## config.mk

```make
export PLATFORM = ihp-sg13g2
export DESIGN_NAME = alarm_sequencer_module
export DESIGN_NICKNAME = d
export VERILOG_FILES = /design/src/rtl/alarm_sequencer_module.sv
export SDC_FILE = /design/constraint.sdc
export NUM_CORES = 1
export LEC_CHECK = 0
export BUFFER_PORTS_ARGS = -buffer_cell sg13g2_buf_1
export CAP_MARGIN = 15
export CORE_MARGIN = 20
export CORE_UTILIZATION = 58
export CTS_CLUSTER_DIAMETER = 120
export CTS_CLUSTER_SIZE = 6
export DETAILED_ROUTE_END_ITERATION = 8
export GPL_ROUTABILITY_DRIVEN = 0
export PLACE_DENSITY_LB_ADDON = 0.3
export REMOVE_ABC_BUFFERS = 1
export SLEW_MARGIN = 25
export SYNTH_ARGS = -nofsm -noshare
export SYNTH_HDL_FRONTEND = slang
export SYNTH_SLANG_ARGS = --single-unit
```

## constraint.sdc

```tcl
create_clock -name clk -period 1.4 [get_ports clk]
set_input_delay 0.07 -clock clk [delete_from_list [all_inputs] [get_ports clk]]
set_output_delay 0.07 -clock clk [all_outputs]
set_load 0.02 [all_outputs]
```

## src/rtl/alarm_sequencer_module.sv

```systemverilog
// alarm_sequencer_module
//   Latching alarm sequencer: IDLE -> ALARM (beeping, lamp on) -> SNOOZE on
//   operator acknowledge -> IDLE, or back to ALARM if the alert is still
//   present when the snooze expires. Every output is registered.
//
//   Optional feature macro: ALARM_ESCALATE_EN
//     When defined, ESC_PERIODS complete beep periods without an ack set
//     'escalated' and hold the buzzer on continuously until ack. When
//     undefined, 'escalated' is tied low and no escalation counter exists.
module alarm_sequencer_module #(
  parameter int BEEP_ON     = 4,
  parameter int BEEP_OFF    = 4,
  parameter int SNOOZE_LEN  = 16,
  parameter int ESC_PERIODS = 3
) (
  input  logic       clk,
  input  logic       rst,
  input  logic       alert,
  input  logic       ack,
  output logic       buzzer,
  output logic       led,
  output logic       alarm_active,
  output logic [1:0] state,
  output logic [3:0] event_cnt,
  output logic       escalated
);

  typedef enum logic [1:0] {
    ST_IDLE   = 2'b00,
    ST_ALARM  = 2'b01,
    ST_SNOOZE = 2'b10
  } state_t;

  localparam logic [15:0] ON_LEN      = 16'(BEEP_ON);
  localparam logic [15:0] PERIOD_LAST = 16'(BEEP_ON + BEEP_OFF - 1);
  localparam logic [15:0] SNOOZE_LAST = 16'(SNOOZE_LEN - 1);

  // Reject illegal parameter sets at elaboration time.
  if (BEEP_ON < 1 || BEEP_OFF < 1 || SNOOZE_LEN < 1 || ESC_PERIODS < 1) begin : g_bad_params
    $error("alarm_sequencer_module: all timing parameters must be >= 1");
  end

  state_t      cur_state;
  logic [15:0] cnt;          // beep phase in ALARM, elapsed cycles in SNOOZE
  logic [15:0] cnt_inc;
  logic        period_done;  // last cycle of a beep period
  logic        snooze_done;  // last cycle of the snooze interval
  logic        enter_alarm;  // this edge starts a new ALARM episode
  logic        esc_hold;     // buzzer forced on by escalation

  assign state = cur_state;

  // Shared decode of counter boundaries and the ALARM-entry condition.
  // NOTE: every always_comb output is assigned unconditionally, so no latch is inferred.
  always_comb begin
    cnt_inc     = cnt + 16'd1;
    period_done = (cnt == PERIOD_LAST);
    snooze_done = (cur_state == ST_SNOOZE) && (cnt == SNOOZE_LAST);
    enter_alarm = alert && ((cur_state == ST_IDLE) || snooze_done);
  end

`ifdef ALARM_ESCALATE_EN
  localparam logic [15:0] ESC_LAST = 16'(ESC_PERIODS - 1);

  logic [15:0] esc_cnt;
  logic        esc_q;
  logic        esc_hit;

  // The final unacknowledged period completes on this edge.
  assign esc_hit   = (cur_state == ST_ALARM) && !ack && !esc_q &&
                     period_done && (esc_cnt == ESC_LAST);
  assign esc_hold  = esc_q || esc_hit;
  assign escalated = esc_q;

  // Count completed beep periods; restart on every ALARM entry and on ack.
  always_ff @(posedge clk) begin
    if (rst) begin
      esc_cnt <= '0;
      esc_q   <= 1'b0;
    end else if (cur_state != ST_ALARM || ack) begin
      esc_cnt <= '0;
      esc_q   <= 1'b0;
    end else if (esc_hit) begin
      esc_q <= 1'b1;
    end else if (period_done && !esc_q) begin
      esc_cnt <= esc_cnt + 16'd1;
    end
  end
`else
  assign esc_hold  = 1'b0;
  assign escalated = 1'b0;
`endif

  // Main sequencer: state, counters and all registered outputs.
  // NOTE: sequential state uses non-blocking assignments so every register
  // sees the pre-edge values of the others, exactly like the hardware.
  always_ff @(posedge clk) begin
    if (rst) begin
      cur_state    <= ST_IDLE;
      cnt          <= '0;
      buzzer       <= 1'b0;
      led          <= 1'b0;
      alarm_active <= 1'b0;
      event_cnt    <= '0;
    end else if (enter_alarm) begin
      cur_state    <= ST_ALARM;
      cnt          <= '0;
      buzzer       <= 1'b1;
      led          <= 1'b1;
      alarm_active <= 1'b1;
      if (event_cnt != 4'hF) event_cnt <= event_cnt + 4'd1;
    end else begin
      unique case (cur_state)
        ST_ALARM: begin
          if (ack) begin
            // Ack wins over any beep-phase boundary in the same cycle.
            cur_state    <= ST_SNOOZE;
            cnt          <= '0;
            buzzer       <= 1'b0;
            alarm_active <= 1'b0;
          end else begin
            cnt    <= period_done ? 16'd0 : cnt_inc;
            buzzer <= esc_hold || period_done || (cnt_inc < ON_LEN);
          end
        end
        ST_SNOOZE: begin
          if (snooze_done) begin
            // Alert still present was handled by enter_alarm above.
            cur_state <= ST_IDLE;
            cnt       <= '0;
            led       <= 1'b0;
          end else begin
            cnt <= cnt_inc;
          end
        end
        default: begin
          // IDLE, and recovery from the unused 2'b11 encoding.
          cur_state    <= ST_IDLE;
          cnt          <= '0;
          buzzer       <= 1'b0;
          led          <= 1'b0;
          alarm_active <= 1'b0;
        end
      endcase
    end
  end

endmodule

```

## ihp-sg13g2_excerpts/config.mk

```make
# Some lines of ihp-sg13g2/config.mk
# The design's config.mk overrides what is set with ?=.
export DONT_USE_CELLS += \
sg13g2_lgcp_1 \
sg13g2_sighold \
sg13g2_slgcp_1 \
sg13g2_dfrbp_2
export MIN_ROUTING_LAYER    ?= Metal2
export MAX_ROUTING_LAYER    ?= Metal5
```

## ihp-sg13g2_excerpts/tech.lef

```lef
# Some lines of ihp-sg13g2/lef/sg13g2_tech.lef
LAYER Metal2
  TYPE ROUTING ;
  DIRECTION VERTICAL ;
  PITCH 0.48 ;
  WIDTH 0.20 ;
END Metal2
LAYER Metal3
  TYPE ROUTING ;
  DIRECTION HORIZONTAL ;
  PITCH 0.42 ;
  WIDTH 0.20 ;
END Metal3
LAYER Metal4
  TYPE ROUTING ;
  DIRECTION VERTICAL ;
  PITCH 0.48 ;
  WIDTH 0.20 ;
END Metal4
LAYER Metal5
  TYPE ROUTING ;
  DIRECTION HORIZONTAL ;
  PITCH 0.42 ;
  WIDTH 0.20 ;
END Metal5
# Some lines of ihp-sg13g2/lef/sg13g2_stdcell.lef
SITE CoreSite
  CLASS CORE ;
  SIZE 0.48 BY 3.78 ;
END CoreSite
```

## ihp-sg13g2_excerpts/setRC.tcl

```tcl
# Some lines of ihp-sg13g2/setRC.tcl
# Resistance in kohm and capacitance in pF, per um of wire. Final timing uses extracted values instead.
set_layer_rc -layer Metal2 -resistance 2.53519E-03 -capacitance 1.69121E-04
set_layer_rc -layer Metal3 -resistance 1.54329E-03 -capacitance 1.82832E-04
set_layer_rc -layer Metal4 -resistance 6.31424E-04 -capacitance 1.66454E-04
set_layer_rc -layer Metal5 -resistance 6.84051E-04 -capacitance 8.57431E-05
set_wire_rc -signal -resistance 2.07259E-03 -capacitance 1.73072E-04
set_wire_rc -clock -resistance 2.48603E-03 -capacitance 1.44812E-04
```

## ihp-sg13g2_excerpts/cells.lib

```liberty
/* Parts of the Liberty data used for synthesis and timing (excerpt, values as in the source).
   Cells: for some kinds of gate, the type with the most instances after synthesis. Some cells of
   the worst setup path after layout are included. Delay tables are given for some arcs of that
   path, cut to the rows and columns near its slews and loads. Where several tables fit an arc's
   edges, the slowest sets its delay; tables that set no delay on this path are left out. The other
   tables are samples, cut to their first index points. Other cells, attributes and tables are
   omitted. */
/* ihp-sg13g2/lib/sg13g2_stdcell_typ_1p20V_25C.lib */
library (sg13g2_stdcell_typ_1p20V_25C) {
  delay_model : table_lookup;
  capacitive_load_unit (1,pf);
  leakage_power_unit : "1pW";
  time_unit : "1ns";
  voltage_unit : "1V";
  nom_temperature : 25;
  nom_voltage : 1.2;
  operating_conditions (sg13g2_stdcell_typ_1p20V_25C) {
    process : 1;
    temperature : 25;
    voltage : 1.2;
  }
  lu_table_template (TIMING_DELAY_7x7ds1) {
    variable_1 : input_net_transition;
    variable_2 : total_output_net_capacitance;
  }
  power_lut_template (passive_POWER_7x1ds1) {
    variable_1 : input_transition_time;
  }
  cell (sg13g2_a21oi_1) {
    area : 9.072;
    cell_leakage_power : 114.477;
    pin (Y) {
      direction : "output";
      function : "!((A1*A2)+B1)";
    }
    pin (A1) {
      direction : "input";
      capacitance : 0.00301392;
      rise_capacitance : 0.00298592;
      fall_capacitance : 0.00304192;
    }
    pin (A2) {
      direction : "input";
      capacitance : 0.00304949;
      rise_capacitance : 0.00309582;
      fall_capacitance : 0.00300316;
    }
    pin (B1) {
      direction : "input";
      capacitance : 0.00287829;
      rise_capacitance : 0.0029488;
      fall_capacitance : 0.00280779;
    }
  }
  cell (sg13g2_dfrbpq_1) {
    area : 48.9888;
    cell_leakage_power : 510.516;
    pin (Q) {
      direction : "output";
      function : "IQ";
      timing () {
        related_pin : "CLK";
        timing_sense : non_unate;
        timing_type : rising_edge;
        cell_rise (TIMING_DELAY_7x7ds1) {
          index_1 ("0.0186, 0.0966");
          index_2 ("0.0234, 0.039");
          values ( \
            "0.221556, 0.264872", \
            "0.259702, 0.303134" \
          );
        }
      }
    }
    pin (CLK) {
      direction : "input";
      capacitance : 0.00276968;
      rise_capacitance : 0.00296935;
      fall_capacitance : 0.00253673;
      internal_power () {
        rise_power (passive_POWER_7x1ds1) {
          index_1 ("0.0186, 0.0966");
          values ( \
            "0.0110468, 0.0106605" \
          );
        }
      }
    }
    pin (D) {
      direction : "input";
      capacitance : 0.00141962;
      rise_capacitance : 0.00140953;
      fall_capacitance : 0.00142972;
    }
    pin (RESET_B) {
      direction : "input";
      capacitance : 0.00508666;
      rise_capacitance : 0.00509659;
      fall_capacitance : 0.00507838;
    }
    ff (IQ,IQN) {
      clear : "RESET_B'";
      clocked_on : "CLK";
      next_state : "D";
    }
  }
  cell (sg13g2_nand2_1) {
    area : 7.2576;
    cell_leakage_power : 81.2456;
    pin (Y) {
      direction : "output";
      function : "!(A*B)";
    }
    pin (A) {
      direction : "input";
      capacitance : 0.00288593;
      rise_capacitance : 0.00292764;
      fall_capacitance : 0.00284422;
    }
    pin (B) {
      direction : "input";
      capacitance : 0.00297812;
      rise_capacitance : 0.00309603;
      fall_capacitance : 0.0028602;
    }
  }
  cell (sg13g2_nand3_1) {
    area : 9.072;
    pin (Y) {
      direction : "output";
      function : "!(A*B*C)";
      timing () {
        related_pin : "B";
        timing_sense : negative_unate;
        timing_type : combinational;
        cell_fall (TIMING_DELAY_7x7ds1) {
          index_1 ("0.0966, 0.174");
          index_2 ("0.001, 0.0234, 0.039");
          values ( \
            "0.0793009, 0.223065, 0.316535", \
            "0.0964369, 0.254611, 0.349713" \
          );
        }
      }
    }
    pin (A) {
      direction : "input";
      capacitance : 0.00287977;
      rise_capacitance : 0.00291574;
      fall_capacitance : 0.0028438;
    }
    pin (B) {
      direction : "input";
      capacitance : 0.00300949;
      rise_capacitance : 0.00311491;
      fall_capacitance : 0.00290407;
    }
    pin (C) {
      direction : "input";
      capacitance : 0.00297917;
      rise_capacitance : 0.00310025;
      fall_capacitance : 0.00285809;
    }
  }
  cell (sg13g2_nand4_1) {
    area : 10.8864;
    pin (Y) {
      direction : "output";
      function : "!(A*B*C*D)";
      timing () {
        related_pin : "C";
        timing_sense : negative_unate;
        timing_type : combinational;
        cell_fall (TIMING_DELAY_7x7ds1) {
          index_1 ("0.3294, 0.6408, 1.263");
          index_2 ("0.001, 0.0234");
          values ( \
            "0.149237, 0.359991", \
            "0.184844, 0.43981", \
            "0.231357, 0.56474" \
          );
        }
      }
    }
    pin (A) {
      direction : "input";
      capacitance : 0.00287103;
      rise_capacitance : 0.00290247;
      fall_capacitance : 0.00283958;
    }
    pin (B) {
      direction : "input";
      capacitance : 0.00301034;
      rise_capacitance : 0.00310698;
      fall_capacitance : 0.00291369;
    }
    pin (C) {
      direction : "input";
      capacitance : 0.00302907;
      rise_capacitance : 0.00313842;
      fall_capacitance : 0.00291972;
    }
    pin (D) {
      direction : "input";
      capacitance : 0.00299934;
      rise_capacitance : 0.00312127;
      fall_capacitance : 0.00287742;
    }
  }
  cell (sg13g2_nor2_2) {
    area : 10.8864;
    pin (Y) {
      direction : "output";
      function : "!(A+B)";
      timing () {
        related_pin : "B";
        timing_sense : negative_unate;
        timing_type : combinational;
        cell_rise (TIMING_DELAY_7x7ds1) {
          index_1 ("0.0186, 0.0966");
          index_2 ("0.001, 0.0234, 0.039");
          values ( \
            "0.0310609, 0.0993172, 0.144975", \
            "0.0515849, 0.133242, 0.179925" \
          );
        }
      }
    }
    pin (A) {
      direction : "input";
      capacitance : 0.00580332;
      rise_capacitance : 0.0057576;
      fall_capacitance : 0.00584904;
    }
    pin (B) {
      direction : "input";
      capacitance : 0.00560432;
      rise_capacitance : 0.00575112;
      fall_capacitance : 0.00545751;
    }
  }
  cell (sg13g2_nor4_2) {
    area : 21.7728;
    pin (Y) {
      direction : "output";
      function : "!(A+B+C+D)";
      timing () {
        related_pin : "D";
        timing_sense : negative_unate;
        timing_type : combinational;
        cell_rise (TIMING_DELAY_7x7ds1) {
          index_1 ("0.0186, 0.0966, 0.174");
          index_2 ("0.001, 0.0468, 0.078");
          values ( \
            "0.0622659, 0.339914, 0.524625", \
            "0.0865372, 0.365531, 0.550956", \
            "0.10441, 0.392836, 0.578081" \
          );
        }
      }
    }
    pin (A) {
      direction : "input";
      capacitance : 0.00575888;
      rise_capacitance : 0.00569235;
      fall_capacitance : 0.0058254;
    }
    pin (B) {
      direction : "input";
      capacitance : 0.00571716;
      rise_capacitance : 0.00569981;
      fall_capacitance : 0.0057345;
    }
    pin (C) {
      direction : "input";
      capacitance : 0.00567206;
      rise_capacitance : 0.00570015;
      fall_capacitance : 0.00564397;
    }
    pin (D) {
      direction : "input";
      capacitance : 0.00553397;
      rise_capacitance : 0.00571868;
      fall_capacitance : 0.00534926;
    }
  }
  cell (sg13g2_xor2_1) {
    area : 14.5152;
    pin (X) {
      direction : "output";
      function : "(A^B)";
      timing () {
        related_pin : "B";
        timing_sense : positive_unate;
        timing_type : combinational;
        when : "!A";
        cell_fall (TIMING_DELAY_7x7ds1) {
          index_1 ("0.0186, 0.0966, 0.174, 0.3294");
          index_2 ("0.001, 0.0234");
          values ( \
            "0.0809645, 0.141876", \
            "0.112178, 0.174534", \
            "0.133433, 0.197358", \
            "0.163567, 0.230612" \
          );
        }
      }
    }
    pin (A) {
      direction : "input";
      capacitance : 0.00574527;
      rise_capacitance : 0.00581365;
      fall_capacitance : 0.00567688;
    }
    pin (B) {
      direction : "input";
      capacitance : 0.00513561;
      rise_capacitance : 0.00521677;
      fall_capacitance : 0.00505445;
    }
  }
}
```

The excerpt's cells in the synthesized netlist

Cells by type:

| library cell                  | count | total area (um^2) |
|---|---|---|
| dfrbpq_1                      | 25    | 1224.7 |
| nand2_1                       | 20    | 145.2 |
| a21oi_1                       | 13    | 117.9 |
| nor2_2                        | 10    | 108.9 |
| xor2_1                        | 7     | 101.6 |
| nand3_1                       | 7     | 63.5 |
| nor4_2                        | 4     | 87.1 |
| nand4_1                       | 2     | 21.8 |
| types not in the excerpt (18) | 57    | 582.4 |
| all cells                     | 145   | 2453.0 |

Slew, load and delay along the final worst setup path

Extracted parasitics: loads include the wires, and delays are computed at the effective capacitance, not at the whole load.

Kind: reg2reg
Clock arrival at the launching flip-flop: 0.2004 ns

Arcs:

| library cell | timing arc | transitions | input wire delay (ns) | input transition (ns) | load (pF) | cell delay (ns) | output arrival (ns) |
|---|---|---|---|---|---|---|---|
| dfrbpq_1     | CLK->Q     | rise->rise  | 0.0000                | 0.0778                | 0.0278    | 0.2625          | 0.4630 |
| nand3_1      | B->Y       | rise->fall  | 0.0003                | 0.1184                | 0.0148    | 0.1749          | 0.6382 |
| nor4_2       | D->Y       | fall->rise  | 0.0002                | 0.1477                | 0.0384    | 0.3308          | 0.9692 |
| nand4_1      | C->Y       | rise->fall  | 0.0007                | 0.3711                | 0.0066    | 0.2083          | 1.1782 |
| xor2_1       | B->X       | fall->fall  | 0.0001                | 0.1372                | 0.0067    | 0.1393          | 1.3176 |
| nor2_2       | B->Y       | fall->rise  | 0.0001                | 0.0758                | 0.0030    | 0.0529          | 1.3706 |

Arrival: 1.3706 ns
Data required time: 1.4764 ns
Path slack: 0.1058 ns

==> qor.csv <==
metric,value,unit
CTS Root Buffer Type,buf_2,
final hold vios,0,
final antenna-violating net count,0,
via density per instance,5.73,
Diodes inserted,0,
run status,completed,
# H-tree levels,2,
crit share post-route,92.4,%
global-route wire length before repair,6370,um
grt ovf,0,
Setup CP Type,flop to flop,
iteration count of the initial detailed-routing pass,4,
post-CTS setup buffers,0,
Residual DRC,0,
"Seq/Total Area, Yosys",49.9,%
via count,1105,
DR WL/cell,19.3,um
largest net degree at the start of global routing,9,
die height,105,um
Final nets,196,
P&R area growth vs syn,14.1,%
Syn Area/Cell,16.9,um^2
Final Util,71.4,%
final WL,3730,um
Slew HR,85.2,%
WHS,48.2,ps
"Design Area, Final",2800,um^2
"Data arrival, critical path",1370,ps
dpl cell area,2730,um^2
die width,105,um
Pwr Density,463,nW/um^2
placeable core region,3920,um^2
max-fanout violation count,0,
unrepaired setup endpoints after global routing,false,
Fmax,773,MHz
leakage,0.0785,uW
worst min path class,input port to flop,
clock sink total,25,
mapped cell area,2450,um^2
Tap Cells,0,
Yosys warnings,1,
Reg2Reg Depth,5,
clk buf depth,2,
gr usage total,5.13,%
CTS tree,built,
share of cells above drive strength 1,11.9,%
Port Buffers,12,
"Req. time, crit path",1480,ps
CTS Buf Count,5,
Rows,16,
Critical Path Fanout Max,8,
number of synthesized register bits,25,
max-slew violations,0,
Worst-path clk slew,80,ps
Metal4 WL,105,um
Worst Hold Depth,2,
HPWL Detailed,2990,um
DRT iter0 DRCs,74,
Yosys cell types,26,
Metal2 wire length,2090,um
final setup fails,0,
WL Metal3,1530,um
Setup crit start kind,flop,
antenna violations before repair,0,
VDD IR max,0.00297,V
Final Skew,11.0,ps
Starting Density,62.6,%
Worst-Skew Late Latency,200,ps
DIE AREA,11000,um^2
Worst Tran Pin Value,371,ps
Tmin final,1290,ps
Ports,14,
# Max-Cap Violations,0,
vias in the first global route,1136,
critical path endpoint category,flop,
Post-Syn Instances,145,
-- cells in the final DEF (no fill, tap or decap) --
cell type and instances:
a21oi_1 12, inv_1 9, tielo 1, o21ai_1 6, tiehi 25, a221oi_1 2, nand4_1 2, xor2_1 7
dfrbpq_1 25, buf_2 7, nand2_1 20, or2_1 3, xnor2_1 5, nor4_2 4, nor2b_1 3, nor2_1 10
nor3_1 3, mux2_1 1, a21oi_2 1, buf_1 19, mux2_2 1, a22oi_1 1, nor2_2 10, and3_1 3
nand3b_1 1, nand3_1 7, and4_1 5
-- metal layers --
| metal | part of all wire [%] | track usage (%) |
|---|---|---|
| Metal4 | 2.8 | 0 |
| Metal5 | 0 | 0 |
| Metal3 | 41 | 7.64 |
| Metal2 | 56 | 13.7 |
-- logic make-up (layout without fill, tap and decap cells) --
kind of cell	Yosys count	in the layout	share of synthesized area, %
and+or+nand+nor	71	71	28.7
other	2	26	0.592
muxes	2	2	1.55
buffers and inverters	11	35	3.48
AOI/OAI and AO/OA	22	22	8.65
DFF	25	25	49.9
xor gates and xnor gates	12	12	7.10
-- where the power goes --
part / total, uW / switching, uW / internal [uW]
registers: 987 / 10.2 / 976
logic: 81.6 / 55.0 / 26.5
clock network: 227 / 149 / 78.4
total: 1300 / 214 / 1080
-- area by class of cell --
class,instances,area (um^2)
flip-flops and latches,25,1220
multi-input cells,107,1130
fillers,193,1120
tie cells,26,189
repair buffers,21,156
clock buffers,5,45.4
inverters,6,32.7
clock inverters,3,16.3
-- repair_timing --
item	4_1_cts	5_1_grt
hold buffers	0	0
endpoints found under the setup margin	0	2
gates resized for setup	0	3
-- worst max-delay path, stage by stage (launching register included) --
cell and delay, ps:
dfrbpq_1 260, nand3_1 170, nor4_2 330, nand4_1 210, xor2_1 140, nor2_2 50
-- path summary, 6_finish.rpt --
kind,startpoint,endpoint,slack (ps)
setup / recovery,cnt[4]$_SDFF_PP0_,cnt[14]$_SDFF_PP0_,110
hold / removal,rst,alarm_active$_SDFFE_PP0P_,50
setup reg to reg,cnt[4]$_SDFF_PP0_,cnt[14]$_SDFF_PP0_,110
hold reg to reg,event_cnt[0]$_SDFFE_PP0P_,event_cnt[0]$_SDFFE_PP0P_,310
-- registers in the layout (all words and copies together) (netlist names) --
register,flops
led,1
event_cnt,4
state,2
cnt,16
alarm_active,1
buzzer,1
-- stage by stage --
stage / setup WS [ps] / TNS, ps / std cells / total power [uW]
3_5_place_dp: 143 / 0 / 185 / 1090
2_1_floorplan: -141 / -1940 / 164 / 1060
5_1_grt: 1.44 / 0 / 193 / 1340
4_1_cts: 91.6 / 0 / 193 / 1300
3_3_place_gp: 183 / 0 / 185 / 1080
6_report: 106 / 0 / 193 / 1300
-- Yosys cell counts --
cell	instances	area share (%)
a21oi_1	13	4.8
a221oi_1	2	1.2
a22oi_1	1	0.44
and3_1	3	1.6
and4_1	5	3.0
buf_1	4	1.2
buf_8	1	0.96
dfrbpq_1	25	50
inv_1	6	1.3
mux2_1	1	0.74
mux2_2	1	0.81
nand2_1	20	5.9
nand3_1	7	2.6
nand3b_1	1	0.52
nand4_1	2	0.89
nor2_1	10	3.0
nor2_2	10	4.4
nor2b_1	3	1.1
nor3_1	3	1.1
nor4_2	4	3.6
o21ai_1	6	2.2
or2_1	3	1.1
tiehi	1	0.30
tielo	1	0.30
xnor2_1	5	3.0
xor2_1	7	4.1
Power figures use the tool's default switching activity.
